## config.mk

```make
export PLATFORM = asap7
export DESIGN_NAME = hazard_unit_flat
export DESIGN_NICKNAME = d
export VERILOG_FILES = /design/src/rtl/hazard_unit_if.sv /design/src/rtl/hazard_unit.sv /design/src/flat_wrapper.sv
export SDC_FILE = /design/constraint.sdc
export NUM_CORES = 1
export LEC_CHECK = 0
export BUFFER_PORTS_ARGS = -buffer_cell BUFx2_ASAP7_75t_R
export CORE_MARGIN = 2.5
export CORE_UTILIZATION = 54
export CORNER = WC
export DETAILED_ROUTE_END_ITERATION = 8
export PLACE_DENSITY = 0.94
export REMOVE_ABC_BUFFERS = 1
export SLEW_MARGIN = 20
export SYNTH_ARGS = -nofsm -noshare
export SYNTH_HDL_FRONTEND = slang
export SYNTH_SLANG_ARGS = --single-unit
```

## constraint.sdc

```tcl
# times in ps, capacitances in fF
create_clock -name clk -period 695 [get_ports clk]
set_clock_uncertainty 5 [all_clocks]
set_input_delay 34.75 -clock clk [delete_from_list [all_inputs] [get_ports clk]]
set_output_delay 34.75 -clock clk [all_outputs]
set_load 1 [all_outputs]
```

## src/rtl/hazard_unit_if.sv

```systemverilog
// Hazard unit signal bundle: decode/execute/memory-stage hazard inputs and the
// stall, bubble, flush, error and statistics outputs of the hazard unit.
// The pipeline side uses the master modport, the hazard unit the slave modport.
interface hazard_unit_if #(
    parameter int CNT_W = 16
);
    // Decode-stage source operands
    logic [4:0]       rs1_s2;
    logic [4:0]       rs2_s2;
    logic             rs1_used_s2;
    logic             rs2_used_s2;
    // Execute-stage destination / control
    logic [4:0]       rd_s3;
    logic             RegWEn_s3;
    logic             MemRead_s3;
    logic             Branch_taken_s3;
    // Memory-stage handshake
    logic             mem_req_s4;
    logic             mem_ready_s4;
    // Pipeline control outputs
    logic             Stall_F;
    logic             Stall_D;
    logic             Stall_E;
    logic             Stall_M;
    logic             Bubble_E;
    logic             Bubble_W;
    logic             Flush_D;
    logic             Flush_E;
    // Status and statistics
    logic             mem_timeout;
    logic [CNT_W-1:0] loaduse_cnt;
    logic [CNT_W-1:0] flush_cnt;

    modport master (
        output rs1_s2, rs2_s2, rs1_used_s2, rs2_used_s2,
        output rd_s3, RegWEn_s3, MemRead_s3, Branch_taken_s3,
        output mem_req_s4, mem_ready_s4,
        input  Stall_F, Stall_D, Stall_E, Stall_M,
        input  Bubble_E, Bubble_W, Flush_D, Flush_E,
        input  mem_timeout, loaduse_cnt, flush_cnt
    );

    modport slave (
        input  rs1_s2, rs2_s2, rs1_used_s2, rs2_used_s2,
        input  rd_s3, RegWEn_s3, MemRead_s3, Branch_taken_s3,
        input  mem_req_s4, mem_ready_s4,
        output Stall_F, Stall_D, Stall_E, Stall_M,
        output Bubble_E, Bubble_W, Flush_D, Flush_E,
        output mem_timeout, loaduse_cnt, flush_cnt
    );
endinterface

```

## src/rtl/hazard_unit.sv

```systemverilog
// Pipeline hazard unit for hazards forwarding cannot resolve:
//   - memory wait (highest priority): freeze F/D/E/M, bubble into MEM/WB
//   - taken redirect in execute: flush IF/ID and ID/EX
//   - load-use: hold PC and IF/ID for one cycle, bubble into ID/EX
// Pipeline controls are combinational so they act in the cycle the hazard is
// seen. A wait counter flags a sticky timeout when memory never answers, and
// two saturating counters record load-use stalls and redirect flushes.
module hazard_unit #(
    parameter int TIMEOUT = 16,
    parameter int CNT_W   = 16
) (
    input  logic          clk,
    input  logic          rst_n,
    hazard_unit_if.slave  hz
);

    // Wait counter must be able to hold the value TIMEOUT itself.
    localparam int                WCNT_W   = $clog2(TIMEOUT) + 1;
    localparam logic [WCNT_W-1:0] WAIT_MAX = WCNT_W'(TIMEOUT);
    localparam logic [WCNT_W-1:0] WAIT_TO  = WCNT_W'(TIMEOUT - 1);
    localparam logic [WCNT_W-1:0] WAIT_ONE = WCNT_W'(1);
    localparam logic [CNT_W-1:0]  CNT_MAX  = {CNT_W{1'b1}};
    localparam logic [CNT_W-1:0]  CNT_ONE  = CNT_W'(1);

    typedef enum logic [0:0] {
        ST_RUN      = 1'b0,
        ST_MEM_WAIT = 1'b1
    } state_t;

    // Saturating increment for the statistics counters.
    function automatic logic [CNT_W-1:0] sat_inc(input logic [CNT_W-1:0] val);
        logic [CNT_W-1:0] res;
        if (val == CNT_MAX) begin
            res = val;
        end else begin
            res = val + CNT_ONE;
        end
        return res;
    endfunction

    state_t            state_q, state_d;
    logic [WCNT_W-1:0] wait_cnt_q, wait_cnt_d;
    logic              timeout_q, timeout_d;
    logic [CNT_W-1:0]  loaduse_cnt_q, loaduse_cnt_d;
    logic [CNT_W-1:0]  flush_cnt_q, flush_cnt_d;

    logic              rs1_hit_s;
    logic              rs2_hit_s;
    logic              lu_s;
    logic              mw_s;
    logic              lu_take_s;
    logic              br_take_s;

    logic              stall_f_s;
    logic              stall_d_s;
    logic              stall_e_s;
    logic              stall_m_s;
    logic              bubble_e_s;
    logic              bubble_w_s;
    logic              flush_d_s;
    logic              flush_e_s;

    // Raw hazard detection: load-use dependency and outstanding memory wait.
    always_comb begin
        rs1_hit_s = hz.rs1_used_s2 && (hz.rs1_s2 == hz.rd_s3);
        rs2_hit_s = hz.rs2_used_s2 && (hz.rs2_s2 == hz.rd_s3);
        lu_s      = hz.MemRead_s3 && hz.RegWEn_s3 && (hz.rd_s3 != 5'd0)
                    && (rs1_hit_s || rs2_hit_s);
        mw_s      = hz.mem_req_s4 && !hz.mem_ready_s4;
        // Which lower-priority action actually takes effect this cycle.
        br_take_s = !mw_s && hz.Branch_taken_s3;
        lu_take_s = !mw_s && !hz.Branch_taken_s3 && lu_s;
    end

    // Prioritised stall/bubble/flush generation, forced quiet during reset.
    always_comb begin
        stall_f_s  = 1'b0;
        stall_d_s  = 1'b0;
        stall_e_s  = 1'b0;
        stall_m_s  = 1'b0;
        bubble_e_s = 1'b0;
        bubble_w_s = 1'b0;
        flush_d_s  = 1'b0;
        flush_e_s  = 1'b0;
        if (!rst_n) begin
            stall_f_s = 1'b0;
        end else if (mw_s) begin
            // Memory not answering: freeze everything up to EX/MEM.
            stall_f_s  = 1'b1;
            stall_d_s  = 1'b1;
            stall_e_s  = 1'b1;
            stall_m_s  = 1'b1;
            bubble_w_s = 1'b1;
        end else if (hz.Branch_taken_s3) begin
            // Redirect kills the dependent instruction, so no load-use stall.
            flush_d_s = 1'b1;
            flush_e_s = 1'b1;
        end else if (lu_s) begin
            // One-cycle hold; next cycle the load is in s4 and forwards.
            stall_f_s  = 1'b1;
            stall_d_s  = 1'b1;
            bubble_e_s = 1'b1;
        end else begin
            stall_f_s = 1'b0;
        end
    end

    // Drive the combinational controls and registered status onto the bundle.
    always_comb begin
        hz.Stall_F     = stall_f_s;
        hz.Stall_D     = stall_d_s;
        hz.Stall_E     = stall_e_s;
        hz.Stall_M     = stall_m_s;
        hz.Bubble_E    = bubble_e_s;
        hz.Bubble_W    = bubble_w_s;
        hz.Flush_D     = flush_d_s;
        hz.Flush_E     = flush_e_s;
        hz.mem_timeout = timeout_q;
        hz.loaduse_cnt = loaduse_cnt_q;
        hz.flush_cnt   = flush_cnt_q;
    end

    // Next-state logic for the RUN / MEM_WAIT tracker.
    always_comb begin
        state_d = state_q;
        case (state_q)
            ST_RUN: begin
                if (mw_s) begin
                    state_d = ST_MEM_WAIT;
                end else begin
                    state_d = ST_RUN;
                end
            end
            ST_MEM_WAIT: begin
                if (hz.mem_ready_s4 || !hz.mem_req_s4) begin
                    state_d = ST_RUN;
                end else begin
                    state_d = ST_MEM_WAIT;
                end
            end
            default: begin
                state_d = ST_RUN;
            end
        endcase
    end

    // Wait counter and sticky timeout: count consecutive wait cycles, saturating.
    always_comb begin
        wait_cnt_d = wait_cnt_q;
        timeout_d  = timeout_q;
        if (!mw_s) begin
            wait_cnt_d = '0;
        end else if (wait_cnt_q == WAIT_MAX) begin
            wait_cnt_d = wait_cnt_q;
        end else begin
            wait_cnt_d = wait_cnt_q + WAIT_ONE;
        end
        if (mw_s && (wait_cnt_q == WAIT_TO)) begin
            timeout_d = 1'b1;
        end else begin
            timeout_d = timeout_q;
        end
    end

    // Statistics: count edges where a load-use stall or a redirect flush acted.
    always_comb begin
        loaduse_cnt_d = loaduse_cnt_q;
        flush_cnt_d   = flush_cnt_q;
        if (lu_take_s) begin
            loaduse_cnt_d = sat_inc(loaduse_cnt_q);
        end else begin
            loaduse_cnt_d = loaduse_cnt_q;
        end
        if (br_take_s) begin
            flush_cnt_d = sat_inc(flush_cnt_q);
        end else begin
            flush_cnt_d = flush_cnt_q;
        end
    end

    // State, wait tracking and statistics registers with asynchronous reset.
    always_ff @(posedge clk or negedge rst_n) begin
        if (!rst_n) begin
            state_q       <= ST_RUN;
            wait_cnt_q    <= '0;
            timeout_q     <= 1'b0;
            loaduse_cnt_q <= '0;
            flush_cnt_q   <= '0;
        end else begin
            state_q       <= state_d;
            wait_cnt_q    <= wait_cnt_d;
            timeout_q     <= timeout_d;
            loaduse_cnt_q <= loaduse_cnt_d;
            flush_cnt_q   <= flush_cnt_d;
        end
    end

endmodule

```

## src/flat_wrapper.sv

```systemverilog
// flat-port wrapper written by rule: the top's interface ports become plain ports
module hazard_unit_flat 
#(
    parameter int TIMEOUT = 16,
    parameter int CNT_W   = 16
)
  (clk, rst_n, hz_rs1_s2, hz_rs2_s2, hz_rs1_used_s2, hz_rs2_used_s2, hz_rd_s3, hz_RegWEn_s3, hz_MemRead_s3, hz_Branch_taken_s3, hz_mem_req_s4, hz_mem_ready_s4, hz_Stall_F, hz_Stall_D, hz_Stall_E, hz_Stall_M, hz_Bubble_E, hz_Bubble_W, hz_Flush_D, hz_Flush_E, hz_mem_timeout, hz_loaduse_cnt, hz_flush_cnt);
  hazard_unit_if #(.CNT_W(CNT_W)) hz_i ();
  input  logic clk;
  input  logic rst_n;
  input wire logic [$bits(hz_i.rs1_s2)-1:0] hz_rs1_s2;
  input wire logic [$bits(hz_i.rs2_s2)-1:0] hz_rs2_s2;
  input wire logic [$bits(hz_i.rs1_used_s2)-1:0] hz_rs1_used_s2;
  input wire logic [$bits(hz_i.rs2_used_s2)-1:0] hz_rs2_used_s2;
  input wire logic [$bits(hz_i.rd_s3)-1:0] hz_rd_s3;
  input wire logic [$bits(hz_i.RegWEn_s3)-1:0] hz_RegWEn_s3;
  input wire logic [$bits(hz_i.MemRead_s3)-1:0] hz_MemRead_s3;
  input wire logic [$bits(hz_i.Branch_taken_s3)-1:0] hz_Branch_taken_s3;
  input wire logic [$bits(hz_i.mem_req_s4)-1:0] hz_mem_req_s4;
  input wire logic [$bits(hz_i.mem_ready_s4)-1:0] hz_mem_ready_s4;
  output wire logic [$bits(hz_i.Stall_F)-1:0] hz_Stall_F;
  output wire logic [$bits(hz_i.Stall_D)-1:0] hz_Stall_D;
  output wire logic [$bits(hz_i.Stall_E)-1:0] hz_Stall_E;
  output wire logic [$bits(hz_i.Stall_M)-1:0] hz_Stall_M;
  output wire logic [$bits(hz_i.Bubble_E)-1:0] hz_Bubble_E;
  output wire logic [$bits(hz_i.Bubble_W)-1:0] hz_Bubble_W;
  output wire logic [$bits(hz_i.Flush_D)-1:0] hz_Flush_D;
  output wire logic [$bits(hz_i.Flush_E)-1:0] hz_Flush_E;
  output wire logic [$bits(hz_i.mem_timeout)-1:0] hz_mem_timeout;
  output wire logic [$bits(hz_i.loaduse_cnt)-1:0] hz_loaduse_cnt;
  output wire logic [$bits(hz_i.flush_cnt)-1:0] hz_flush_cnt;
  assign hz_i.rs1_s2 = hz_rs1_s2;
  assign hz_i.rs2_s2 = hz_rs2_s2;
  assign hz_i.rs1_used_s2 = hz_rs1_used_s2;
  assign hz_i.rs2_used_s2 = hz_rs2_used_s2;
  assign hz_i.rd_s3 = hz_rd_s3;
  assign hz_i.RegWEn_s3 = hz_RegWEn_s3;
  assign hz_i.MemRead_s3 = hz_MemRead_s3;
  assign hz_i.Branch_taken_s3 = hz_Branch_taken_s3;
  assign hz_i.mem_req_s4 = hz_mem_req_s4;
  assign hz_i.mem_ready_s4 = hz_mem_ready_s4;
  assign hz_Stall_F = hz_i.Stall_F;
  assign hz_Stall_D = hz_i.Stall_D;
  assign hz_Stall_E = hz_i.Stall_E;
  assign hz_Stall_M = hz_i.Stall_M;
  assign hz_Bubble_E = hz_i.Bubble_E;
  assign hz_Bubble_W = hz_i.Bubble_W;
  assign hz_Flush_D = hz_i.Flush_D;
  assign hz_Flush_E = hz_i.Flush_E;
  assign hz_mem_timeout = hz_i.mem_timeout;
  assign hz_loaduse_cnt = hz_i.loaduse_cnt;
  assign hz_flush_cnt = hz_i.flush_cnt;
  hazard_unit #(.TIMEOUT(TIMEOUT), .CNT_W(CNT_W)) u_core (.clk(clk), .rst_n(rst_n), .hz(hz_i));
endmodule
```

[Word-level counts from Yosys, hierarchy flattened]
Cells that the tools add are included.
Storage, ports and cells
  bits in registers: 38
  input bits: 24
  output and inout port bits: 41
  logic and storage cells: 46
Cells by class
  add/subtract/negate cells: 3
  equal/unequal tests: 7
  multiplexer cells: 13
  bitwise logic cells: 2
  reduce and logical (&&, ||, !) cells: 17
Operators with widths (number)
  adder 16 x 1 -> 16 bit (second input constant): 2
  equality test 16 bit (second input constant): 2
  2-to-1 mux 1 bit: 11
  equality test 5 bit: 2
  logical AND 1 bit: 10
  2-to-1 mux 5 bit: 2
  adder 5 x 1 -> 5 bit (second input constant): 1
  equality test 5 x 4 -> 1 bit (second input constant): 1
  equality test 5 bit (second input constant): 1
  nonzero test 5 bit: 1
  AND reduction 2 bit: 2
  zero test 1 bit: 3
  inequality test 2 bit (second input constant): 1
  NOT 1 bit: 2
  logical OR 1 bit: 1

[Logic depth before layout (Yosys ltp)]
Gate-level depths: netlist (run 1).
  depth in word-level cells: 8
  depth in mapped cells: 7

[Worst setup path before layout (run 1)]
No wires, ideal clock.
  path type: flip-flop to flip-flop
  start point: reg u_core.loaduse_cnt_q[1], in the netlist u_core.hz.loaduse_cnt[1]
  end point: reg u_core.loaduse_cnt_q[14], in the netlist u_core.hz.loaduse_cnt[14]
  setup time: 10.9 ps
  arrival: 498.5 ps
  setup slack: 180.6 ps
  stages on the path, launching flop included: 7
  path buffers: 0
  clock period less this slack: 514.4 ps
  path through: DFFASRHQNx1 OR5x1 OR5x1 OR4x1 OR4x1 OR4x1 AND2x4
Between the ends
  longest elaborated chain between the ends: 3
  elaborated cells between the ends (all ways): 4
  those cells by class: 1 x add/sub; 1 x eq/ne; 1 x bitwise; 1 x reduce/logical
Ends and longest elaborated chain
  start, declared: line hazard_unit.sv:44  | logic [CNT_W-1:0] loaduse_cnt_q, loaduse_cnt_d;
  start signal, assigned: line hazard_unit.sv:193  | loaduse_cnt_q <= loaduse_cnt_d;
  branches (longest 3 deep; another with adder 16 x 1 -> 16 bit)
Several ways; the timed one is not identified.
A chain may end at the register's enable or synchronous reset.

[Worst setup path in the final report (run 1)]
Ends and elaborated chain as after synthesis.

==> run summary, run 1 <==
## Detailed routing
• 703 µm — post-detailed-routing wire length
• 5.93 — via count normalized by instance count
• 4 — detailed-routing iteration count for the pre-antenna-repair pass
• 2296 — via count of the routed design
• 0 — residual DRC count
• 0 — post-detailed-route count of antenna-violating nets
• 1.82 µm — Wirelength per Cell
• 53 — drt first-iter violations

## STA
• false — RSZ-0062 raised after global routing
• 0 — count of final hold-check violations
• 78.5% — final clock period utilization by the worst path
• 98.1 ps — transition at the pin with the smallest max-transition slack
• 1830 MHz — Achievable Freq
• 0 ps — sum of negative setup slack
• 12.7 ps — tightest hold margin
• 69.3% — slew margin rel.
• 149 ps — min setup slack post-route
• 0 — count of endpoints failing setup in the final report
• 0 — fin. max-slew vios
• 546 ps — Final min period

## Layout
• 73.5% — final core utilization
• 14.4 µm² — area taken by flip-flops and latches
• 357 — nets@finish
• 40.8 µm² — total non-filler cell area in the finished layout
• 0 — Antenna Diode Count
• 14.8 µm² — area of combinational cells with multiple inputs
• 387 — count of non-filler cells in the finished layout
• 296 — filler instances
• 41.4% — fraction of layout cells with a size suffix above 1
• 28.3% — layout-stage area growth over the synthesis result

## Clock network
• 0 — post-CTS resize count
• 50 ps — clock slew at reported path FFs
• 78 ps — clock insertion delay at the later pin of the skew report
• built — CTS tree
• 2 — H-tree levels
• 5 — TritonCTS buffer count
• 2 — buffers from clock root to sink, at most
• BUFx2 — master cell of the clock root buffer
• 38 — number of clock sinks

## Synthesis
• 0.143 µm² — Mapped Avg Cell Area
• 45.3% — share of the yosys chip area belonging to registers
• DFFASRHQNx1 — primary flip-flop cell chosen by synthesis mapping
• DFFASRHQNx1 — cell type with the highest aggregate area in the netlist
• DFFASRHQNx1 (45%), XNOR2x2 (16%), INVx1 (6.5%), AND3x1 (4.1%), OR4x1 (3.8%) — leading post-synthesis cells by cell area
• 223 — number of instances in the synthesized netlist
• 100% — Post-synth ARST share
• 25 — number of distinct library cells after synthesis
• INVx1 (47), DFFASRHQNx1 (38), XNOR2x2 (32), AND3x1 (15) — cell types with the highest counts after synthesis
• 45.3% — proportion of netlist area held by the largest area contributor
• 31.8 µm² — mapped cell area
• 38 — flops & latches, synth
• 1 — Yosys Warn Count
• INVx1 — most common cell in the synthesized netlist

## Pwr
• 21.8% — Clock power frac
• 415 nW — cell leakage power
• 45.2% — Sequential Power Share
• 32.0% — switch share
• 3480 nW/µm² — P per Cell Area
• 0.142 mW — overall power
• 33.0% — part of the total power dissipated in combinational logic
• 0.0455 mW — NetSw
• 0.0960 mW — internal portion of total power
• 1.14 mV — worst voltage drop across the vdd grid

## Setup path
• reg2reg — path type of the worst setup path
• 4 — crit path max fanout
• 766 ps — endpoint required time on the critical path
• flip-flop — startpoint type of the worst setup path
• 616 ps — Data arrival, critical path
• 6 — worst-case reg-to-reg path depth
• flip-flop — Worst setup EP type

## Global routing
• 0 — global-route congestion overflow total
• 15 — pin count of the biggest net entering global routing
• 1120 µm — global-route wire length before repair
• 5.34% — GRT Total Usage
• 2275 — via count of the first global-routing pass

## Placement
• 39.6 µm² — instance area at placement
• 374 — placed cell count
• 0.540 — weighted congestion at the end of routability-driven global placement
• 64 — Port Buffer Count
• 160 ps — pre-CTS setup slack
• 603 µm — half-perimeter wire length after detailed placement

## Floorplanning
• 12.7 µm — die extent in x
• 65 — IO Pins
• 12.7 µm — vertical extent of the die
• 57.3% — starting density of the core
• 161 µm² — die area
• 27 — site row count
• 55.5 µm² — CORE AREA

## Hold path
• in2reg — kind of path behind the tightest hold check
• 4 — Hold Path Depth

## Status
• finished clean — run status

## Run
• 0 — number of max-capacitance violations reported

## power groups by stage
stage	clock network, mW	logic, mW	registers [mW]
6_report	0.0309	0.0468	0.0642
5_1_grt	0.0326	0.0503	0.0649
4_1_cts	0.0312	0.0475	0.0641
3_5_place_dp	0	0.0470	0.0656
3_3_place_gp	0	0.0456	0.0652
2_1_floorplan	0	0.0305	0.0642
## cell families after synthesis
logic type / share of synthesized area, %
AOI/OAI and AO/OA: 4.90
xor gates and xnor gates: 16.6
DFF: 45.3
and+or+nand+nor: 25.0
buffers and inverters: 8.07
other: 0.137
## placed cells by master (no fill, tap or decap), types with 2 or more instances in the layout
master / count
BUFx2: 75
INVx1: 47
DFFASRHQNx1: 38
TIEHIx1: 38
XNOR2x2: 32
AND3x1: 15
OR4x1: 12
OR3x1: 12
AND2x2: 10
AND4x1: 8
NAND2x1: 7
OAI21x1: 7
OR2x2: 5
NOR2x1: 4
OR5x1: 3
OA21x2: 3
BUFx6f: 3
OR5x2: 2
OR4x2: 2
AOI21x1: 2
BUFx10: 2
## area by class of cell
class	instances	area share, %
tie cells	38	4.07
flip-flops and latches	38	35.3
clock buffers	7	1.89
inverters	47	5.04
repair buffers	73	13.6
multi-input cells	130	36.3
well taps	54	3.86
## sequential cells by signal, summed over array words and instances, names as in the netlist
register               cells
u_core.hz.loaduse_cnt     16
u_core.wait_cnt_q          5
u_core.hz.flush_cnt       16
u_core.hz.mem_timeout      1
## routing by layer
layer	vias to the layer above	wire, µm	GRT usage (%)	share of wire (%)
M4	32	128	5.15	18
M5	0	21	1.35	3.0
M2	1221	230	9.37	33
M1	896	-	-	-
M3	147	323	10.4	46
M6	0	0	0	0
M7	-	0	0	0
## worst max-delay path, stage by stage, from the launching register on
cell         delay (ps)
DFFASRHQNx1         121
OR5x1                89
OR5x1                85
OR4x1                77
OR4x1                71
OR4x1                65
AND2x4               31
## final timing paths
check | startpoint | endpoint | slack, ps
max | u_core.hz.loaduse_cnt[1] | u_core.hz.loaduse_cnt[14] | 149
max in group asynchronous | rst_n | u_core.hz.loaduse_cnt[11] | 548
min | hz_mem_ready_s4 | u_core.wait_cnt_q[1] | 13
min reg2reg | u_core.hz.mem_timeout | u_core.hz.mem_timeout | 79
min in group asynchronous | rst_n | u_core.hz.flush_cnt[5] | 27
max reg2reg | u_core.hz.loaduse_cnt[1] | u_core.hz.loaduse_cnt[14] | 149
## what timing repair did
action                                  4_1_cts  5_1_grt
endpoints found under the setup margin        0        0
setup buffers                                 0        0
hold buffers                                  5        1
endpoints found under the hold margin        17        3
(Power assumes the default switching activity.)
==> run 2, diff against run 1 <==
Settings changed: CORE_UTILIZATION 54 to 49, PLACE_DENSITY 0.94 to 0.9.
Clock period 695 ps to 450 ps, I/O delays scaled along.
==> run summary, run 2 (same netlist as run 1, synthesis figures left out) <==
## Status
• complete, but fails checks — run status
• setup timing — violated checks

## Pwr
• 41.2% — part of the total power dissipated in combinational logic
• 33.6% — switch share
• 18.8% — Clock power frac
• 0.151 mW — internal portion of total power
• 0.228 mW — overall power
• 40.0% — Sequential Power Share
• 5310 nW/µm² — P per Cell Area
• 458 nW — cell leakage power
• 1.71 mV — worst voltage drop across the vdd grid
• 0.0766 mW — NetSw

## Clock network
• 2 — buffers from clock root to sink, at most
• 80 ps — clock insertion delay at the later pin of the skew report
• 2 — H-tree levels
• 38 — number of clock sinks
• 5 — TritonCTS buffer count
• BUFx2 — master cell of the clock root buffer
• 57 ps — clock slew at reported path FFs
• built — CTS tree

## Setup path
• reg2reg — path type of the worst setup path
• simple AND/OR/NAND/NOR gates — critical path's top delay family
• flip-flop — Worst setup EP type
• OR5x1 — Crit path top cell by count
• flip-flop — startpoint type of the worst setup path
• OR5x1 -> OR5x1 -> OR4x1 -> OR5x2 -> XNOR2x2 — critical-path cell list
• 498 ps — endpoint required time on the critical path
• 0 — worst path bufs/invs
• 5 — worst-case reg-to-reg path depth
• DFFASRHQNx1 — CP max-delay cell
• u_core.hz.loaduse_cnt[4] — first element of the critical path
• 5 — Levels on crit path
• u_core.hz.loaduse_cnt[4] — worst r2r src
• 102 ps — Slowest Stage Delay on Critical Path
• 4 — crit path max fanout
• 553 ps — Data arrival, critical path

## Placement
• 0.543 — weighted congestion at the end of routability-driven global placement
• 64 — Port Buffer Count
• 616 µm — half-perimeter wire length after detailed placement

## Detailed routing
• 0 — post-detailed-route count of antenna-violating nets
• 3 — detailed-routing iteration count for the pre-antenna-repair pass
• 2404 — via count of the routed design
• 0 — residual DRC count
• 5.70 — via count normalized by instance count
• 736 µm — post-detailed-routing wire length
• 58 — drt first-iter violations
• 1.74 µm — Wirelength per Cell

## Global routing
• 0 — global-route congestion overflow total
• 23 — pin count of the biggest net entering global routing
• 5.37% — GRT Total Usage
• 1170 µm — global-route wire length before repair
• 2398 — via count of the first global-routing pass

## Layout
• BUFx2 — commonest non-fill, non-tap cell in the layout
• 0 — Antenna Diode Count
• 325 — filler instances
• 46.7% — fraction of layout cells with a size suffix above 1
• 68.7% — final core utilization
• 387 — nets@finish
• BUFx2 (108), INVx1 (47), DFFASRHQNx1 (38), TIEHIx1 (38), XNOR2x2 (32) — commonest cells after routing, fill and taps aside
• 35.1% — layout-stage area growth over the synthesis result

## Floorplanning
• 13.1 µm — die extent in x
• 170 µm² — die area
• 62.6 µm² — CORE AREA
• 65 — IO Pins
• 50.8% — starting density of the core
• 29 — site row count
• 13.1 µm — vertical extent of the die

## Run
• 0 — number of max-capacitance violations reported

## STA
• 0 — count of final hold-check violations
• 112% — final clock period utilization by the worst path
• 148 ps — transition at the pin with the smallest max-transition slack
• 1980 MHz — Achievable Freq
• -54.4 ps — min setup slack post-route
• true — RSZ-0062 raised after global routing
• 53.8% — slew margin rel.
• 0 — fin. max-slew vios
• 17 — count of endpoints failing setup in the final report
• 504 ps — Final min period
• -413 ps — sum of negative setup slack

## Hold path
• in2async — kind of path behind the tightest hold check

run 2: changes by cell type in the layout (fill, tap and decap cells not counted), moves of 2 or more:
cell / delta
BUFx2: +33
BUFx6f: -3
INVx3: +2
BUFx10: -2
run 2: per-stage QoR:
stage / hold slack (ps) / setup slack, ps / instance area [µm²] / std cells
after floorplan: -10.7 / -64.4 / 32.9 / 253
after global placement: 54.5 / -49.4 / 41.3 / 403
after detailed placement: 55.4 / -56.1 / 41.3 / 403
after CTS: 4.35 / -53.2 / 42.6 / 419
after global routing: 2.62 / -60.6 / 43.0 / 422
final: 3.06 / -54.4 / 43.0 / 422
run 2: tightest hold or removal path, stage by stage:
cell   delay, ps
BUFx2         20
BUFx2         34
BUFx2         68
run 2: area by class of cell:
type / instances / area [µm²] / share of cell area (%)
clock buffers: 6 / 0.539 / 1.26
clock inverters: 2 / 0.146 / 0.339
inverters: 47 / 2.06 / 4.78
multi-input cells: 130 / 15.0 / 34.8
flip-flops and latches: 38 / 14.4 / 33.5
well taps: 58 / 1.69 / 3.94
tie cells: 38 / 1.66 / 3.87
repair buffers: 103 / 7.51 / 17.5
run 2: per-layer routing:
layer  track usage (%)  routed length [µm]
M3                10.8                 349
M5                1.06                  21
M6                   0                   0
M2                9.62                 231
M4                4.79                 134
M7                   0                   0
run 2: timing repair:
action                                 in CTS  in global routing
resized for setup                           1                  2
pin swaps                                  11                  4
setup endpoints to repair                  17                 21
hold buffers                                6                  0
endpoints found under the hold margin      23                  0
setup buffers                               2                  3
run 2: power by group through the flow:
stage	Combinational (mW)	Sequential (mW)	Clock [mW]
after global routing	0.0999	0.0923	0.0459
after CTS	0.0939	0.0913	0.0431
after detailed placement	0.0922	0.0936	0
final	0.0941	0.0912	0.0429
after global placement	0.0903	0.0931	0
after floorplan	0.0470	0.0990	0
run 2: worst paths after layout:
path	end	slack (ps)
setup / recovery	u_core.hz.loaduse_cnt[13]	-54
hold / removal	u_core.hz.flush_cnt[6]	3
setup reg to reg	u_core.hz.loaduse_cnt[13]	-54
hold reg to reg	u_core.hz.mem_timeout	77
max in group asynchronous	u_core.hz.loaduse_cnt[5]	378
min in group clk	u_core.wait_cnt_q[1]	20
==> run 3, diff against run 2 <==
Settings changed: GPL_TIMING_DRIVEN from default to 0, RECOVER_POWER from default to 50.
==> run summary, run 3 (same netlist as run 1, synthesis figures left out) <==
## Pwr
• 42.7% — Sequential Power Share
• 40.1% — part of the total power dissipated in combinational logic
• 433 nW — cell leakage power
• 17.2% — Clock power frac
• 0.149 mW — internal portion of total power
• 5320 nW/µm² — P per Cell Area
• 1.70 mV — worst voltage drop across the vdd grid
• 0.223 mW — overall power
• 0.0734 mW — NetSw
• 33.0% — switch share

## STA
• 0 — fin. max-slew vios
• 1980 MHz — Achievable Freq
• 112% — final clock period utilization by the worst path
• -411 ps — sum of negative setup slack
• 18 — count of endpoints failing setup in the final report
• -54.8 ps — min setup slack post-route
• true — RSZ-0062 raised after global routing
• 260 ps — transition at the pin with the smallest max-transition slack
• 18.8% — slew margin rel.
• 0 — count of final hold-check violations
• 505 ps — Final min period

## Placement
• 565 µm — half-perimeter wire length after detailed placement
• 64 — Port Buffer Count
• 0.531 — weighted congestion at the end of routability-driven global placement
• 375 — placed cell count
• 39.3 µm² — instance area at placement

## Setup path
• 4 — crit path max fanout
• u_core.hz.loaduse_cnt[0] — first element of the critical path
• u_core.hz.loaduse_cnt[0] — worst r2r src
• 496 ps — endpoint required time on the critical path
• flip-flop — Worst setup EP type
• 5 — worst-case reg-to-reg path depth
• u_core.hz.loaduse_cnt[13] — Critical Path Sink
• u_core.hz.loaduse_cnt[13] — capture point of the worst reg-to-reg path
• -55 ps — setup slack, reg-to-reg
• flip-flop — startpoint type of the worst setup path
• 551 ps — Data arrival, critical path
• reg2reg — path type of the worst setup path

## Detailed routing
• 2375 — via count of the routed design
• 719 µm — post-detailed-routing wire length
• 5.84 — via count normalized by instance count
• 4 — detailed-routing iteration count for the pre-antenna-repair pass
• 0 — post-detailed-route count of antenna-violating nets
• 1.77 µm — Wirelength per Cell
• 0 — residual DRC count
• 41 — drt first-iter violations

## Layout
• 44.1% — fraction of layout cells with a size suffix above 1
• 0 — Antenna Diode Count
• 41.9 µm² — total non-filler cell area in the finished layout
• 374 — nets@finish
• 407 — count of non-filler cells in the finished layout
• 31.7% — layout-stage area growth over the synthesis result
• BUFx2 (93), INVx1 (47), DFFASRHQNx1 (38), TIEHIx1 (38), XNOR2x2 (32) — commonest cells after routing, fill and taps aside
• BUFx2 — commonest non-fill, non-tap cell in the layout

## Clock network
• 2 — H-tree levels
• 49 ps — clock slew at reported path FFs
• built — CTS tree
• 5 — TritonCTS buffer count
• 38 — number of clock sinks
• 2 — buffers from clock root to sink, at most
• 78 ps — clock insertion delay at the later pin of the skew report
• BUFx2 — master cell of the clock root buffer

## Floorplanning
• 170 µm² — die area
• 65 — IO Pins
• 50.8% — starting density of the core
• 13.1 µm — die extent in x
• 62.6 µm² — CORE AREA
• 13.1 µm — vertical extent of the die
• 29 — site row count

## Global routing
• 2286 — via count of the first global-routing pass
• 1100 µm — global-route wire length before repair
• 39 — pin count of the biggest net entering global routing
• 0 — global-route congestion overflow total
• 5.13% — GRT Total Usage

## Hold path
• in2reg — kind of path behind the tightest hold check

## Status
• complete, but fails checks — run status
• setup timing — violated checks

## Run
• 0 — number of max-capacitance violations reported

[run 3: power by group through the flow]
stage / clock network, mW / logic [mW] / registers, mW
after floorplan: 0 / 0.0470 / 0.0990
after global placement: 0 / 0.0705 / 0.101
after detailed placement: 0 / 0.0717 / 0.102
after CTS: 0.0389 / 0.0836 / 0.0957
after global routing: 0.0414 / 0.0952 / 0.0961
final: 0.0384 / 0.0894 / 0.0951
[run 3: critical path, cell delays in order (launching register included)]
cell         delay, ps
DFFASRHQNx1        101
OR5x1               84
OR5x1               85
OR4x1               69
OR5x2               88
XNOR2x2             46
[run 3: stage by stage]
step / worst slack, ps / utilization, % / hold WS (ps)
after floorplan: -64.4 / - / -10.7
after global placement: -88.4 / 62.8 / 54.9
after detailed placement: -91.6 / 62.8 / 55.8
after CTS: -56.3 / 66.2 / 3.43
after global routing: -68.9 / 66.9 / 0.828
final: -54.8 / 66.9 / 5.39
[run 3: worst min path at each step]
| stage | start | to | cells past startpoint |
|---|---|---|---|
| after CTS | hz_Branch_taken_s3 | u_core.hz.loaduse_cnt[15] | 4 |
| final | hz_Branch_taken_s3 | u_core.hz.loaduse_cnt[15] | 4 |
| after floorplan | rst_n | u_core.hz.flush_cnt[0] | 0 |
| after global placement | hz_mem_req_s4 | u_core.wait_cnt_q[1] | 2 |
| after detailed placement | hz_mem_req_s4 | u_core.wait_cnt_q[1] | 2 |
| after global routing | hz_Branch_taken_s3 | u_core.hz.loaduse_cnt[15] | 4 |
[run 3: what timing repair did]
item                                    4_1_cts  5_1_grt
hold endpoints to repair                     39        0
hold buffers                                  7        0
endpoints found under the setup margin       30       25
pin swaps                                    11        1
setup buffers                                13        6
gates cloned                                  0        0
[run 3: metal layers]
layer	track usage, %	vias up	wire length [µm]
M7	0	-	0
M6	0	0	0
M5	1.43	0	24
M4	4.55	27	133
M3	10.2	159	333
M2	9.05	1260	227
M1	-	929	-
[run 3: final cells by class]
| cell class | count | area (µm²) |
|---|---|---|
| repair buffers | 90 | 6.59 |
| inverters | 47 | 2.06 |
| clock buffers | 6 | 0.539 |
| well taps | 58 | 1.69 |
| multi-input cells | 130 | 14.9 |
| flip-flops and latches | 38 | 14.4 |
| fillers | 340 | 20.7 |
| tie cells | 38 | 1.66 |
